**src/rtl/mips_pkg.sv**
```systemverilog
// mips_pkg: opcode/funct constants, ALU operation codes and control FSM state encodings
package mips_pkg;
    localparam logic [5:0] OP_RTYPE = 6'b000000;
    localparam logic [5:0] OP_LW    = 6'b100011;
    localparam logic [5:0] OP_SW    = 6'b101011;
    localparam logic [5:0] OP_BEQ   = 6'b000100;
    localparam logic [5:0] OP_ADDI  = 6'b001000;
    localparam logic [5:0] OP_J     = 6'b000010;
    localparam logic [5:0] FN_ADD = 6'b100000;
    localparam logic [5:0] FN_SUB = 6'b100010;
    localparam logic [5:0] FN_AND = 6'b100100;
    localparam logic [5:0] FN_OR  = 6'b100101;
    localparam logic [5:0] FN_SLT = 6'b101010;
    localparam logic [3:0] ALU_AND = 4'b0000;
    localparam logic [3:0] ALU_OR  = 4'b0001;
    localparam logic [3:0] ALU_ADD = 4'b0010;
    localparam logic [3:0] ALU_SUB = 4'b0110;
    localparam logic [3:0] ALU_SLT = 4'b0111;
    typedef enum logic [3:0] {
        FETCH  = 4'd0,
        DECODE = 4'd1,
        MEMADR = 4'd2,
        MEMRD  = 4'd3,
        MEMWB  = 4'd4,
        MEMWR  = 4'd5,
        EXEC   = 4'd6,
        ALUWB  = 4'd7,
        BEQ    = 4'd8,
        ADDIEX = 4'd9,
        ADDIWB = 4'd10,
        JUMP   = 4'd11
    } state_t;
    // AOP_NONE is used by states that do not use the ALU, which drive ALUcontrol to 0
    typedef enum logic [1:0] {
        AOP_ADD   = 2'b00,
        AOP_SUB   = 2'b01,
        AOP_FUNCT = 2'b10,
        AOP_NONE  = 2'b11
    } alu_op_t;
endpackage

```
**src/rtl/mc_control_if.sv**
```systemverilog
// mc_control_if: instruction fields and zero flag in, datapath controls out
interface mc_control_if #(parameter int CNT_W = 32);
    logic [5:0] opcode;
    logic [5:0] funct;
    logic zero;
    logic [3:0] ALUcontrol;
    logic RegWrite, MemtoReg, MemWrite, Branch;
    logic PCWrite, IRWrite, IorD, RegDst, ALUSrcA;
    logic [1:0] ALUSrcB;
    logic [1:0] PCSrc;
    logic pc_en, illegal, retire;
    logic [CNT_W-1:0] instr_count;
    modport master (
        input opcode, funct, zero,
        output ALUcontrol, RegWrite, MemtoReg, MemWrite, Branch, PCWrite, IRWrite, IorD, RegDst,
        output ALUSrcA, ALUSrcB, PCSrc, pc_en, illegal, retire, instr_count
    );
    modport slave (
        output opcode, funct, zero,
        input ALUcontrol, RegWrite, MemtoReg, MemWrite, Branch, PCWrite, IRWrite, IorD, RegDst,
        input ALUSrcA, ALUSrcB, PCSrc, pc_en, illegal, retire, instr_count
    );
endinterface

```
**src/rtl/alu_decoder.sv**
```systemverilog
// alu_decoder: maps the FSM alu_op and the R-type funct field to a 4-bit ALU operation
module alu_decoder
    import mips_pkg::*;
(
    input  alu_op_t    alu_op,
    input  logic [5:0] funct,
    output logic [3:0] alu_control
);
    logic [3:0] fn_ctl;
    always_comb begin
        fn_ctl = ALU_ADD;
        case (funct)
            FN_SUB:  fn_ctl = ALU_SUB;
            FN_AND:  fn_ctl = ALU_AND;
            FN_OR:   fn_ctl = ALU_OR;
            FN_SLT:  fn_ctl = ALU_SLT;
            default: fn_ctl = ALU_ADD;
        endcase
    end
    assign alu_control = alu_op == AOP_ADD   ? ALU_ADD :
                         alu_op == AOP_SUB   ? ALU_SUB :
                         alu_op == AOP_FUNCT ? fn_ctl  : ALU_AND;
endmodule

```
**src/rtl/mc_control.sv**
```systemverilog
// mc_control: multi-cycle MIPS main control FSM with embedded ALU decoder and retire counter
module mc_control
    import mips_pkg::*;
#(
    parameter int CNT_W = 32
) (
    input logic clk,
    input logic rst,
    mc_control_if.master bus
);
    state_t state;
    logic run;
    logic is_lw;
    logic [CNT_W-1:0] cnt;
    alu_op_t alu_op;
    logic legal, pc_write, branch, retire;
    assign legal = bus.opcode inside {OP_RTYPE, OP_LW, OP_SW, OP_BEQ, OP_ADDI, OP_J};
    // run keeps every enable quiet for the first cycle after reset release
    always_ff @(posedge clk or posedge rst) begin
        if (rst) begin
            state <= FETCH;
            run   <= 1'b0;
            is_lw <= 1'b0;
            cnt   <= '0;
        end else begin
            run <= 1'b1;
            if (retire) cnt <= cnt + 1'b1;
            if (state == DECODE) is_lw <= bus.opcode == OP_LW;
            if (!run) state <= FETCH;
            else begin
                case (state)
                    FETCH:  state <= DECODE;
                    DECODE: begin
                        case (bus.opcode)
                            OP_LW, OP_SW: state <= MEMADR;
                            OP_RTYPE:     state <= EXEC;
                            OP_BEQ:       state <= BEQ;
                            OP_ADDI:      state <= ADDIEX;
                            OP_J:         state <= JUMP;
                            default:      state <= FETCH;
                        endcase
                    end
                    MEMADR:  state <= is_lw ? MEMRD : MEMWR;
                    MEMRD:   state <= MEMWB;
                    EXEC:    state <= ALUWB;
                    ADDIEX:  state <= ADDIWB;
                    default: state <= FETCH;
                endcase
            end
        end
    end
    assign pc_write = run && state inside {FETCH, JUMP};
    assign branch   = run && state == BEQ;
    assign retire   = run && state inside {MEMWB, MEMWR, ALUWB, ADDIWB, BEQ, JUMP};
    assign alu_op   = state inside {FETCH, DECODE, MEMADR, ADDIEX} ? AOP_ADD :
                      state == EXEC ? AOP_FUNCT :
                      state == BEQ  ? AOP_SUB : AOP_NONE;
    alu_decoder u_alu_decoder (
        .alu_op      (alu_op),
        .funct       (bus.funct),
        .alu_control (bus.ALUcontrol)
    );
    assign bus.PCWrite     = pc_write;
    assign bus.Branch      = branch;
    assign bus.retire      = retire;
    assign bus.IRWrite     = run && state == FETCH;
    assign bus.RegWrite    = run && state inside {MEMWB, ALUWB, ADDIWB};
    assign bus.MemWrite    = run && state == MEMWR;
    assign bus.MemtoReg    = state == MEMWB;
    assign bus.IorD        = state inside {MEMRD, MEMWR};
    assign bus.RegDst      = state == ALUWB;
    assign bus.ALUSrcA     = state inside {MEMADR, ADDIEX, EXEC, BEQ};
    assign bus.ALUSrcB     = state == FETCH ? 2'b01 : state inside {DECODE, MEMADR, ADDIEX} ? 2'b10 : 2'b00;
    assign bus.PCSrc       = state == BEQ ? 2'b01 : state == JUMP ? 2'b10 : 2'b00;
    assign bus.pc_en       = pc_write | (branch & bus.zero);
    assign bus.illegal     = run && state == DECODE && !legal;
    assign bus.instr_count = cnt;
endmodule

```
**src/flat_wrapper.sv**
```systemverilog
// flat-port wrapper written by rule: the top's interface ports become plain ports
module mc_control_flat import mips_pkg::*;
#(
    parameter int CNT_W = 32
)
  (clk, rst, bus_opcode, bus_funct, bus_zero, bus_ALUcontrol, bus_RegWrite, bus_MemtoReg, bus_MemWrite, bus_Branch, bus_PCWrite, bus_IRWrite, bus_IorD, bus_RegDst, bus_ALUSrcA, bus_ALUSrcB, bus_PCSrc, bus_pc_en, bus_illegal, bus_retire, bus_instr_count);
  mc_control_if #(.CNT_W(CNT_W)) bus_i ();
  input logic clk;
  input logic rst;
  input wire logic [$bits(bus_i.opcode)-1:0] bus_opcode;
  input wire logic [$bits(bus_i.funct)-1:0] bus_funct;
  input wire logic [$bits(bus_i.zero)-1:0] bus_zero;
  output wire logic [$bits(bus_i.ALUcontrol)-1:0] bus_ALUcontrol;
  output wire logic [$bits(bus_i.RegWrite)-1:0] bus_RegWrite;
  output wire logic [$bits(bus_i.MemtoReg)-1:0] bus_MemtoReg;
  output wire logic [$bits(bus_i.MemWrite)-1:0] bus_MemWrite;
  output wire logic [$bits(bus_i.Branch)-1:0] bus_Branch;
  output wire logic [$bits(bus_i.PCWrite)-1:0] bus_PCWrite;
  output wire logic [$bits(bus_i.IRWrite)-1:0] bus_IRWrite;
  output wire logic [$bits(bus_i.IorD)-1:0] bus_IorD;
  output wire logic [$bits(bus_i.RegDst)-1:0] bus_RegDst;
  output wire logic [$bits(bus_i.ALUSrcA)-1:0] bus_ALUSrcA;
  output wire logic [$bits(bus_i.ALUSrcB)-1:0] bus_ALUSrcB;
  output wire logic [$bits(bus_i.PCSrc)-1:0] bus_PCSrc;
  output wire logic [$bits(bus_i.pc_en)-1:0] bus_pc_en;
  output wire logic [$bits(bus_i.illegal)-1:0] bus_illegal;
  output wire logic [$bits(bus_i.retire)-1:0] bus_retire;
  output wire logic [$bits(bus_i.instr_count)-1:0] bus_instr_count;
  assign bus_i.opcode = bus_opcode;
  assign bus_i.funct = bus_funct;
  assign bus_i.zero = bus_zero;
  assign bus_ALUcontrol = bus_i.ALUcontrol;
  assign bus_RegWrite = bus_i.RegWrite;
  assign bus_MemtoReg = bus_i.MemtoReg;
  assign bus_MemWrite = bus_i.MemWrite;
  assign bus_Branch = bus_i.Branch;
  assign bus_PCWrite = bus_i.PCWrite;
  assign bus_IRWrite = bus_i.IRWrite;
  assign bus_IorD = bus_i.IorD;
  assign bus_RegDst = bus_i.RegDst;
  assign bus_ALUSrcA = bus_i.ALUSrcA;
  assign bus_ALUSrcB = bus_i.ALUSrcB;
  assign bus_PCSrc = bus_i.PCSrc;
  assign bus_pc_en = bus_i.pc_en;
  assign bus_illegal = bus_i.illegal;
  assign bus_retire = bus_i.retire;
  assign bus_instr_count = bus_i.instr_count;
  mc_control #(.CNT_W(CNT_W)) u_core (.clk(clk), .rst(rst), .bus(bus_i));
endmodule
```
**config.mk**
```make
export PLATFORM = ihp-sg13g2
export DESIGN_NAME = mc_control_flat
export DESIGN_NICKNAME = d
export VERILOG_FILES = /design/src/rtl/mips_pkg.sv /design/src/rtl/mc_control_if.sv /design/src/rtl/alu_decoder.sv /design/src/rtl/mc_control.sv /design/src/flat_wrapper.sv
export SDC_FILE = /design/constraint.sdc
export NUM_CORES = 1
export LEC_CHECK = 0
export BUFFER_PORTS_ARGS = -buffer_cell sg13g2_buf_2
export CAP_MARGIN = 10
export CORE_MARGIN = 20
export CORE_UTILIZATION = 50
export DETAILED_ROUTE_END_ITERATION = 8
export PLACE_DENSITY = 0.81
export SETUP_SLACK_MARGIN = 0.15
export SLEW_MARGIN = 20
export SYNTH_ARGS = -nofsm -noshare
export SYNTH_HDL_FRONTEND = slang
export SYNTH_SLANG_ARGS = --single-unit
```
**constraint.sdc**
```tcl
create_clock -name clk -period 1.5 [get_ports clk]
set_input_delay 0.3 -clock clk [delete_from_list [all_inputs] [get_ports clk]]
set_output_delay 0.3 -clock clk [all_outputs]
set_load 0.05 [all_outputs]
```
==> out/results.txt, run 1 <==
Combined area of all synthesized cells: 3716 um^2. The critical path in this run is classified as flip-flop to output pin. The number of antenna violations at the first check in global routing was 0; the max-slew violation count was 0.

The most used flip-flop cell after synthesis is sg13g2_dfrbpq_1. Adding up every negative setup slack in the final design gives 0 ns. The fraction of the yosys area taken by sequential cells came out at 0.5010.

Beginning of the worst hold path: u_core.bus.instr_count[31]. For this run, the detailed router's first-pass iteration total came to 4. For the number of distinct library cell variants in the gate-level netlist after synthesis, the log shows 31. For the data arrival at the endpoint of the critical path, the log shows 1.05 ns. The clock passes through at most 2 buffers. For the data required time at the worst endpoint, the log shows 1.20 ns. Excluding fillers, the count of instances in the completed layout stands at 332. By area the synthesized netlist is led by sg13g2_dfrbpq_1, sg13g2_xnor2_1, sg13g2_nand3_1. After synthesis the netlist holds a flip-flop and latch count of 38. The die extent in y was 126.2 um; the number of nets at the end of the flow was 342.

The worst setup path is captured at an output pin. The area of all placed cells without fillers is 4997 um^2. The congestion estimate from routability-driven global placement came to 0.5045. The largest total area in the synthesized netlist belongs to sg13g2_dfrbpq_1. The logs give 0.5201 for the starting density of the core and 7145 um^2 for the total core area.

The tools report the maximum VDD drop as 4.099 mV. Row generation in the floorplan step produced 22 rows. For this run the aggregate overflow at the end of global routing stands at 0. Based on the critical path, the design can be clocked at up to 0.7389 GHz. TritonCTS built the clock tree. In this run the remaining antenna-violating nets after routing total 0.

In the synthesized netlist, the number of instances is 220. The share of the clock period used by the worst path after layout is 0.9023, and the relative slew slack is 0.9141. In the routed layout, each cell is associated on average with a via count of 5.521.

Post-CTS clock slew at the launch and capture registers of the worst setup and hold paths: 0.04 ns. Setup repair after global routing could not meet its margin everywhere. The tools report the number of H-tree branching levels as 3. Setup violations remaining at the end of the flow were counted as 0.

In the post-synthesis netlist, the cell with the most instances is sg13g2_dfrbpq_1. The kind of start point of the critical path was a flip-flop. For the detailed router's first-iteration violation count, the log shows 85. Dividing the detail-routed wire length by the instance count gives 23.90 um. Input and output buffers added on the ports amount to 65.

The flow inserted 0 tap cells. The run gives 1 as the warning count from the yosys run. The root buffer cell chosen for the clock tree is sg13g2_buf_4. After detailed placement, the total cell area comes to 4391 um^2.

Tracing the worst setup path back leads to its startpoint at u_core.state[1]. By count the netlist is led by sg13g2_dfrbpq_1, sg13g2_xnor2_1, sg13g2_nand3_1. The number of hold buffers added after CTS was 0.

For this design the ratio of total power to cell area is 421.0 nW/um^2. Clock latency reported for the late side of the worst-skew pair: 0.22 ns. The run finished with clean final reports. Combined global-route utilization of all metal layers: 0.06514.

Of all nets on the critical path, the largest fanout is 4. Ratio of cells with drive above 1 in the final layout: 0.3464. The clock period could shrink to 1.353 ns. Reg-to-reg startpoint: u_core.state[2].

The pin count of the biggest net entering global routing is 9. After detailed routing, the number of remaining DRC violations is 0. Number of nets in the synthesized netlist: 235. Across the run, the number of max-cap violations was 0. The total routed wirelength came out at 7.935 mm.

The number of placed instances, taps included, is 296. Count of pins on the block boundary: 67. The placed wire-length estimate after detailed placement was 5.942 mm. The number of global-route vias before repair was 1746; the leakage component of the power was 169.1 nW.

The min-delay analysis places its worst path in the category flip-flop to flip-flop. The clock tree skew after final layout was 0.005119 ns; the wire length of the first global-routing pass was 11.48 mm. The average instance in the mapped netlist occupies 16.89 um^2. The detailed-route via count came out at 1833.

For this design, the sink count on the clock tree is 38. From synthesis to final layout, the design area changed by 34.47%. In this run the horizontal extent of the chip is 126.2 um. The area share of the largest cell type after synthesis was 0.5010; the total inserted antenna cells was 0. The max-fanout violation count was 0; the number of buffers inserted during clock tree synthesis was 9. The final number of hold-violating endpoints was 0. The die covers 15930 um^2. The slew at the pin closest to its max-slew limit works out to 0.2153 ns.
==> path summary, 6_finish.rpt <==
kind | endpoint | slack [ns] | cells after the start
hold reg to reg | u_core.bus.instr_count[31] | 0.28 | 1
setup / recovery | bus_illegal | 0.15 | 6
max in group asynchronous | u_core.bus.instr_count[7] | 0.77 | 4
setup reg to reg | u_core.bus.instr_count[21] | 0.20 | 7
min in group asynchronous | u_core.bus.instr_count[27] | 0.37 | 2
hold / removal | u_core.bus.instr_count[31] | 0.28 | 1
==> through the flow <==
step             util  worst slack [ns]  hold WS [ns]  total power, W
4_1_cts        0.6579           0.08451        0.2843        0.002105
5_1_grt        0.6993           0.08626        0.2949        0.002168
2_1_floorplan       -           0.04189        0.2779        0.001542
3_3_place_gp   0.6145            0.1828        0.2677        0.001603
3_5_place_dp   0.6145           0.08682        0.2727        0.001608
6_report       0.6993            0.1466        0.2802        0.002104
==> flip-flops by register name, summed over array words and instances, names as in the netlist <==
signal,flops
u_core.state,4
u_core.bus.instr_count,32
u_core.is_lw,1
u_core.run,1
==> cell families (layout without fill, tap and decap cells) <==
group,count (synthesis),in the layout,share of synthesized area
AND/OR/NAND/NOR,110,110,0.2764
buffers and inverters,17,129,0.03565
XOR/XNOR,34,34,0.1328
other,2,2,0.003906
AO/OA/AOI/OAI,19,19,0.05025
flip-flops,38,38,0.5010
==> layer usage <==
layer,wire length [um],part of all wire,track usage
Metal2,5018,0.63,0.1935
Metal3,2685,0.34,0.08217
Metal5,27,0.0034,0
Metal4,203,0.026,0
==> timing repair <==
action / CTS / global route
cloned: 0 / 0
gates resized for setup: 19 / 28
setup buffers: 3 / 17
setup endpoints to repair: 20 / 28
pin swaps: 2 / 6
==> final cells by class <==
type / instances / area [um^2]
clock inverter: 2 / 10.89
multi-input combinational: 163 / 1791
clock buffer: 14 / 166.9
sequential: 38 / 1882
tie: 2 / 14.52
inverter: 9 / 50.80
timing repair buffer: 104 / 1081
fill: 335 / 2148
==> layout by cell type, fill, tap and decap left out, types with 7 or more instances in the layout <==
cell type / synthesis / routed
sg13g2_buf_8: 1 / 10
sg13g2_buf_4: 1 / 17
sg13g2_dfrbpq_1: 38 / 27
sg13g2_buf_1: 5 / 33
sg13g2_o21ai_1: 7 / 7
sg13g2_xor2_1: 10 / 10
sg13g2_nand3_1: 19 / 19
sg13g2_nand2b_1: 10 / 9
sg13g2_inv_1: 9 / 10
sg13g2_nand2_1: 16 / 15
sg13g2_dfrbpq_2: 0 / 11
sg13g2_buf_2: 1 / 58
sg13g2_nand4_1: 7 / 7
sg13g2_xnor2_1: 24 / 24
sg13g2_nor2_1: 17 / 13
==> critical path, stage by stage, from the launching register on <==
cell and delay (ns):
sg13g2_dfrbpq_2 0.20, sg13g2_buf_8 0.08, sg13g2_nor2_2 0.09, sg13g2_buf_8 0.10
sg13g2_and2_1 0.09, sg13g2_and4_1 0.17, sg13g2_buf_8 0.10
==> report_power, final <==
| part | internal [W] | switching [W] | total (W) |
|---|---|---|---|
| Clock | 0.000261 | 0.000227 | 0.000488 |
| Sequential | 0.00140 | 0.0000174 | 0.00142 |
| Combinational | 0.0000768 | 0.000124 | 0.000200 |
No activity file was read; power rests on OpenSTA's default activity.
==> run 2: changes to the inputs <==
--- a/config.mk
+++ b/config.mk
@@ -6,7 +6,7 @@
 export NUM_CORES = 1
 export LEC_CHECK = 0
 export BUFFER_PORTS_ARGS = -buffer_cell sg13g2_buf_2
-export CAP_MARGIN = 10
+export CAP_MARGIN = 20
 export CORE_MARGIN = 20
 export CORE_UTILIZATION = 50
 export DETAILED_ROUTE_END_ITERATION = 8
@@ -15,4 +15,5 @@
 export SLEW_MARGIN = 20
 export SYNTH_ARGS = -nofsm -noshare
 export SYNTH_HDL_FRONTEND = slang
+export SYNTH_HIERARCHICAL = 1
 export SYNTH_SLANG_ARGS = --single-unit
==> run 2 against run 1 <==
First-iteration DRC count down 7.1%. Largest cell class unchanged. Critical path depth up 1. Clock power up 0.8%. Worst hold slack better by 0.0093 ns. Global-route usage up 0.36 points. Cell count up 2.1%. Critical endpoint is now bus_ALUSrcA.
==> out/results.txt, run 2 <==
The flow ran to the end, and the final reports show no timing, DRC or antenna violations. The tree is rooted in a sg13g2_buf_4. The run gives 0 as the total inserted antenna cells. The routability congestion estimate was 0.5290. The die extent in y was 125.6 um; the flip-flop and latch count after synthesis was 38. Reg-to-reg startpoint: u_core/state[3]. Fraction of the yosys area taken by sequential cells: 0.5082. CTS saw 38 sinks.

Via density per instance: 5.917. The tools report the number of antenna violations at the first check in global routing as 0. The synthesis-to-finish area growth is 41.11%, and the clock tree skew after final layout is 0.006132 ns. The cell count of the worst hold path was 1; the clock period minus final worst setup slack was 1.488 ns.

Along the worst path, the maximum fanout reaches 7. The synthesized netlist cell count was 211. Counting instances in the post-synthesis netlist gives the leading cell types as sg13g2_dfrbpq_1, sg13g2_xnor2_1, sg13g2_nand2_1. The cell area that synthesis handed to floorplanning was 3663 um^2.

The worst setup path is launched from a flip-flop. Worst setup path category: flip-flop to output pin. The most common cell after layout, fill and taps aside was sg13g2_buf_2.

On the worst path, the slowest cell contributes a delay of 0.24 ns. The number of nets in the synthesized netlist came out at 226. The worst register-to-register path ends at u_core/bus.instr_count[30].

Yosys attributes the largest share of cell area to sg13g2_dfrbpq_1, sg13g2_xnor2_1, sg13g2_xor2_1. For the worst flop-to-flop path, the logic depth is 8. The run gives 15770 um^2 as the total die area. For this run, design rule violations remaining after detail routing come to 0. The detailed router's first-iteration violation count was 79; the remaining global-route overflow was 0. Setup violations remaining at the end of the flow were counted as 0. The combined global-route utilization of all metal layers was 0.06875; the hold slack was 0.2895 ns. In this run, CTS created clock tree buffers numbering 9.

For the pin count of the biggest net entering global routing, the log shows 9. The data arrival at the endpoint of the critical path was 1.19 ns. The area share of the largest cell type after synthesis was 0.5082; the total of max-cap violations was 0.

VDD sags by at most 10.38 mV. Yosys printed 5 warnings. The share of the clock period used by the worst path after layout works out to 0.9921. The ratio of cells with drive above 1 in the final layout was 0.3569.

The most numerous cell type found on the critical path is sg13g2_buf_1. Detailed-route via count: 2006. The number of iterations in the first detailed-routing pass is 4, and the number of global-route vias before repair is 1810.

The minimum setup slack in the final design is 0.01186 ns, and the total core area is 6744 um^2. In the synthesized netlist the dominant register cell turns out to be sg13g2_dfrbpq_1. Worst-path cell with the longest stage delay: sg13g2_dfrbpq_2. The worst register-to-register path has a setup slack of 0.03 ns.

Path category of the worst min-delay check: flip-flop to flip-flop. Tap cell count: 0. In this run the horizontal extent of the chip is 125.6 um. The run gives 11.87 mm as the wire length of the first global-routing pass.

The synthesized design spends more area on one cell type than any other, namely sg13g2_dfrbpq_1. Clock-pin slew was measured on the worst setup and hold paths at 0.04 ns. The H-tree generated during clock tree synthesis spans 3 levels.

Power spread over the standard cell area amounts to 413.7 nW/um^2. The logs give 0.5432 for the starting density of the core and 21 for the number of standard-cell rows in the floorplan. In this run the remaining antenna-violating nets after routing total 0.

The critical path goes through buf_1 -> buf_1 -> buf_2 -> nor2b_2 -> nand2b_1 -> o21ai_1 -> buf_4. In the layout the commonest cells are sg13g2_buf_2, sg13g2_buf_1, sg13g2_dfrbpq_1. Among all cell types in the netlist, the one instantiated most often is sg13g2_dfrbpq_1. The number of different library cells used by synthesis comes to 28.

The clock latency reported for the late side of the worst-skew pair came out at 0.22 ns. The category of cells accounting for the largest share of critical-path delay is buffers and inverters. The run gives 0 as the max-slew violation count.

The worst setup path is captured at an output pin. Detailed placement ended at an HPWL of 5.591 mm. For this design the top-level I/O count stands at 67.

After detailed routing, the total wire length is 8.743 mm. The worst path buffer plus inverter count is 4, and the average detailed-routed wire length per instance is 25.79 um. The maximum clock frequency was 0.6720 GHz; the slew at the pin closest to its max-slew limit was 0.2588 ns.

For the final number of hold-violating endpoints, the log shows 0. After the last flow step, the layout net total stands at 349. Summed over all cells, the static leakage comes to 144.5 nW. The tools report the number of buffers on the longest clock path as 2. The beginning of the worst hold path was u_core/bus.instr_count[11].

Setup total negative slack on the finished layout was measured at 0 ns. Max-fanout violation count: 0. The terminating pin of the worst hold path is u_core/bus.instr_count[11].

TritonCTS built the clock tree. Setup repair after global routing could not meet its margin everywhere. Prior to clock tree synthesis, the placed netlist has a worst setup slack of 0.1510 ns. The relative slew slack is 0.8968.

At the worst endpoint, the required time is 1.20 ns. The mean area per synthesized cell is 17.36 um^2, and the number of flip-flops under the largest register name is 32. The count of input and output buffers works out to 65.
-- run 2: changes by cell type in the layout (fill, tap and decap cells not counted), sizes merged, moves of 2 or more --
cell and change:
o21ai +4, or2 -2, nand3b -2, buf +15, and4 +2, a22oi -3, nand3 -8, nor2 -3
inv -5, and2 -2, nand2b +5, and3 +2, nor4 +3
-- run 2: cell type report --
type / count / area (um^2)
Sequential cell: 38 / 1876
Multi-Input combinational cell: 160 / 1827
Fill cell: 256 / 1575
Timing Repair Buffer: 119 / 1252
Clock buffer: 14 / 166.9
Inverter: 4 / 21.77
Tie cell: 2 / 14.52
Clock inverter: 2 / 10.89
-- run 2: per-layer routing --
metal	track usage	wire length, um	vias to the layer above
Metal5	0	0	-
Metal4	0.0005972	596	0
Metal3	0.09921	3332	84
Metal2	0.1863	4814	920
Metal1	-	-	1002
-- run 2: power breakdown --
group	total, W	internal (W)	switching [W]
Combinational	0.000227	0.0000935	0.000133
Clock	0.000492	0.000261	0.000231
Sequential	0.00142	0.00140	0.0000195
-- run 2: cell families after synthesis --
kind of cell,Yosys count,synth area share
compound gates,19,0.04853
flops,38,0.5082
other cells,2,0.003962
xor+xnor,34,0.1347
buf+inv,11,0.02427
mux,1,0.004953
simple gates,106,0.2754
-- run 2: what timing repair did --
action                     CTS  global route
hold buffers                 0             0
pin swaps                    8            11
setup endpoints to repair   14            35
gates resized for setup     31            32
setup buffers               24            14
-- run 2: worst max-delay path by stage --
stage / start / endpoint / cells past startpoint
2_1_floorplan: u_core/state[2] / bus_pc_en / 5
3_3_place_gp: bus_opcode[2] / bus_illegal / 5
3_5_place_dp: u_core/bus.instr_count[10] / u_core/bus.instr_count[30] / 6
4_1_cts: u_core/state[0] / bus_ALUcontrol[0] / 8
5_1_grt: u_core/state[1] / bus_ALUcontrol[2] / 7
6_report: u_core/state[1] / bus_ALUSrcA / 7
-- run 2: through the flow --
stage            util  instance area (um^2)  cells  total power (W)
5_1_grt        0.7665                  5169    339         0.002210
4_1_cts        0.7240                  4883    325         0.002127
6_report       0.7665                  5169    339         0.002138
2_1_floorplan       -                  3707    211         0.001547
3_5_place_dp   0.6460                  4356    285         0.001611
3_3_place_gp   0.6460                  4356    285         0.001610
==> run 3: changes to the inputs <==
--- a/config.mk
+++ b/config.mk
@@ -7,7 +7,7 @@
 export LEC_CHECK = 0
 export BUFFER_PORTS_ARGS = -buffer_cell sg13g2_buf_2
 export CAP_MARGIN = 20
-export CORE_MARGIN = 20
+export CORE_MARGIN = 25
 export CORE_UTILIZATION = 50
 export DETAILED_ROUTE_END_ITERATION = 8
 export PLACE_DENSITY = 0.81
==> constraint.sdc (replaced) <==
create_clock -name clk -period 1.5 [get_ports clk]
set_input_delay 0.3 -clock clk [delete_from_list [all_inputs] [get_ports clk]]
set_output_delay 0.3 -clock clk [all_outputs]
set_load 0.005 [all_outputs]
==> run 3 against run 2 <==
Sequential power is essentially flat. Register-to-register slack better by 0.10 ns. Critical path depth stayed put. Worst hold slack worse by 0.0063 ns. Count of clock-buffer cells in the layout decreased by 5. Sequential cell count is the same. Combinational power fell by 41%. Final area shrank 8.0%. Die area increased by 17%. Critical path type is now flip-flop to flip-flop. Highest routed layer unchanged.
==> out/results.txt, run 3 (synthesis results as in run 2) <==
The flow ran to the end, and the final reports show no timing, DRC or antenna violations. The routed design has 7.894 mm of wire. For the tap cell count, the log shows 0.

The global-route Metal2 utilization was 0.1549. Based on the critical path, the design can be clocked at up to 0.7310 GHz. STA classifies the critical path startpoint as a flip-flop.

Ratio of cells with drive above 1 in the final layout: 0.3228. CTS placed an instance of sg13g2_buf_4 at the clock tree root. The post-CTS clock slew at the launch and capture registers of the worst setup and hold paths is 0.04 ns. The tools report the total number of clock tree sinks as 38. The average detailed-routed wire length per instance was 24.98 um; the count of pins on the block boundary was 67. In the routed design, unresolved DRC markers number 0.

On the critical path the largest part of the delay comes from simple AND/OR/NAND/NOR gates. In this design, the stage delay of the slowest critical-path cell is 0.22 ns. The run gives 0 as the number of antenna-violating nets in the routed design.

The HPWL after detailed placement is 5.969 mm. TritonCTS created 9 clock buffers. Walking the worst path, the cells encountered are nor2b_1 -> a22oi_1 -> buf_4 -> nor4_2 -> buf_4 -> nand4_1 -> xnor2_1. At the pin with the least slew margin, the transition time is 0.2266 ns. The part of the total power dissipated in the clock network was 0.222. IR analysis of the VDD net gives a maximum drop of 6.133 mV. The total die area was 18390 um^2; the width of the die was 135.6 um.

Relative to the synthesized area, the layout overhead comes to 29.87%. In the final layout, the multi-input gates occupy 1802 um^2. The layer flagged by global routing as most heavily used is Metal2. The slowest stage of the critical path is the sg13g2_dfrbpq_1 cell. Setup repair after global routing could not meet its margin everywhere. Power dissipated by switching net loads: 0.0003035 W. In the layout the commonest cells are sg13g2_buf_2, sg13g2_dfrbpq_1, sg13g2_buf_1.

The remaining global-route overflow is 0. The hold buffer count at CTS was 0; the count of endpoints failing setup in the final report was 0. During placement, the flow inserted port buffers numbering 65. The register with the most flip-flops in the layout has 32 of them. The clock tree skew after final layout is 0.004760 ns, and the fill cell instance count of the final layout is 331. The worst path buffer plus inverter count is 2, and the relative slew slack is 0.9096.

The most numerous cell type found on the critical path is sg13g2_buf_4. The run gives 0.067 as the logic gate share of total power. Subtracting the final worst setup slack from the clock period gives 1.368 ns. The leakage component of the power was 175.7 nW; the total core area was 7065 um^2.

The sequential cell fraction of total power is 0.712. The instance area at placement was 4297 um^2. The type of destination of the critical path is a flip-flop. The tools report the combined global-route utilization of all metal layers as 0.05791. Across the run, the number of max-cap violations was 0. In the final design database the tool counted 331 nets. For the pin count of the biggest net entering global routing, the log shows 9.

For the worst setup path, the data required time is 1.60 ns. The logs give 0 for the max-fanout violation count and 0 for the final number of hold-violating endpoints. The final route contains 1818 vias. The number of iterations in the first detailed-routing pass was 4. Worst setup path category: flip-flop to flip-flop. The end-of-flow core utilization came out at 0.6733. The switching share of power is 0.1523. The starting density of the core was 0.5185. Detailed router's first-iteration violation count: 127.

The power density normalized to cell area was 418.9 nW/um^2. CTS built an H-tree with a depth of 3. The total inserted antenna cells was 0; the routing usage on Metal4 was 0. The library cell used most frequently in the layout, excluding fill and tap cells, is sg13g2_buf_2. After routing the design area is 4757 um^2. The tools report the global routing Metal3 resource utilization as 0.08481. The register area came out at 1867 um^2. The clock latency reported for the late side of the worst-skew pair came out at 0.22 ns. The final setup TNS came out at 0 ns. The max-slew violation count is 0. The number of global-route vias before repair was 1784. The number of cells in the design after placement was 284; the share of the clock period used by the worst path after layout was 0.9119.

TritonCTS built the clock tree. The pre-CTS setup slack was 0.1663 ns; the minimum setup slack in the final design was 0.1321 ns. The via density per instance is 5.753, and the wire length of the first global-routing pass is 11.64 mm.

Maximum fanout along the worst path: 8. The floorplan has 22 rows. Routability-driven placement finished with a final weighted congestion of 0.5296. Cell internal power was estimated by the tool at 0.001689 W. In this run the worst hold path is classified as flip-flop to flip-flop. The logs give 1.47 ns for the data arrival at the endpoint of the critical path and 0 for the number of antenna violations at the first check in global routing. No sink is reached through more buffers than the 2 on the longest clock path. The tools report the non-filler instance count after layout as 316. Die extent in y: 135.6 um.
[run 3: cell count changes in the layout (fill, tap and decap cells not counted), moves of 4 or more]
| cell | change |
|---|---|
| sg13g2_buf_4 | -4 |
| sg13g2_dfrbpq_2 | -5 |
| sg13g2_dfrbpq_1 | +5 |
| sg13g2_buf_8 | -12 |
| sg13g2_buf_2 | +8 |
| sg13g2_buf_1 | -15 |
[run 3: final timing paths]
path                                             from  slack [ns]  cells past startpoint                         end
setup / recovery                      u_core/state[3]        0.13                      7  u_core/bus.instr_count[27]
hold / removal             u_core/bus.instr_count[31]        0.28                      1  u_core/bus.instr_count[31]
max in group asynchronous                         rst        0.80                      3  u_core/bus.instr_count[11]
setup reg to reg                      u_core/state[3]        0.13                      7  u_core/bus.instr_count[27]
min in group asynchronous                         rst        0.40                      2  u_core/bus.instr_count[25]
hold reg to reg            u_core/bus.instr_count[31]        0.28                      1  u_core/bus.instr_count[31]
[run 3: through the flow]
| stage | total power [W] | hold slack (ns) |
|---|---|---|
| CTS | 0.002001 | 0.2888 |
| floorplan | 0.001486 | 0.2681 |
| detailed placement | 0.001549 | 0.2781 |
| global route | 0.002069 | 0.3002 |
| global placement | 0.001546 | 0.2711 |
| finish | 0.001993 | 0.2832 |
[run 3: final cells by class]
type	instances	area share
Multi-Input combinational cell	160	0.3787
Sequential cell	38	0.3924
Timing Repair Buffer	101	0.1915
Inverter	4	0.004577
Clock inverter	2	0.002288
Clock buffer	9	0.02746
Tie cell	2	0.003051
[run 3: routing by layer]
metal	routed length, um	share of wire
Metal5	0	0
Metal3	3211	0.41
Metal2	4579	0.58
Metal4	104	0.013
[run 3: timing repair]
| item | 4_1_cts | 5_1_grt |
|---|---|---|
| pin swaps | 5 | 6 |
| resized for setup | 16 | 14 |
| setup buffers | 10 | 11 |
| setup endpoints to repair | 11 | 31 |
| hold endpoints to repair | 0 | 0 |
[run 3: power groups by stage]
stage	logic, W	registers, W	clock network (W)
3_3_place_gp	0.000114	0.00143	0
6_report	0.000133	0.00142	0.000442
5_1_grt	0.000148	0.00142	0.000501
2_1_floorplan	0.0000555	0.00143	0
4_1_cts	0.000127	0.00142	0.000456
3_5_place_dp	0.000115	0.00143	0
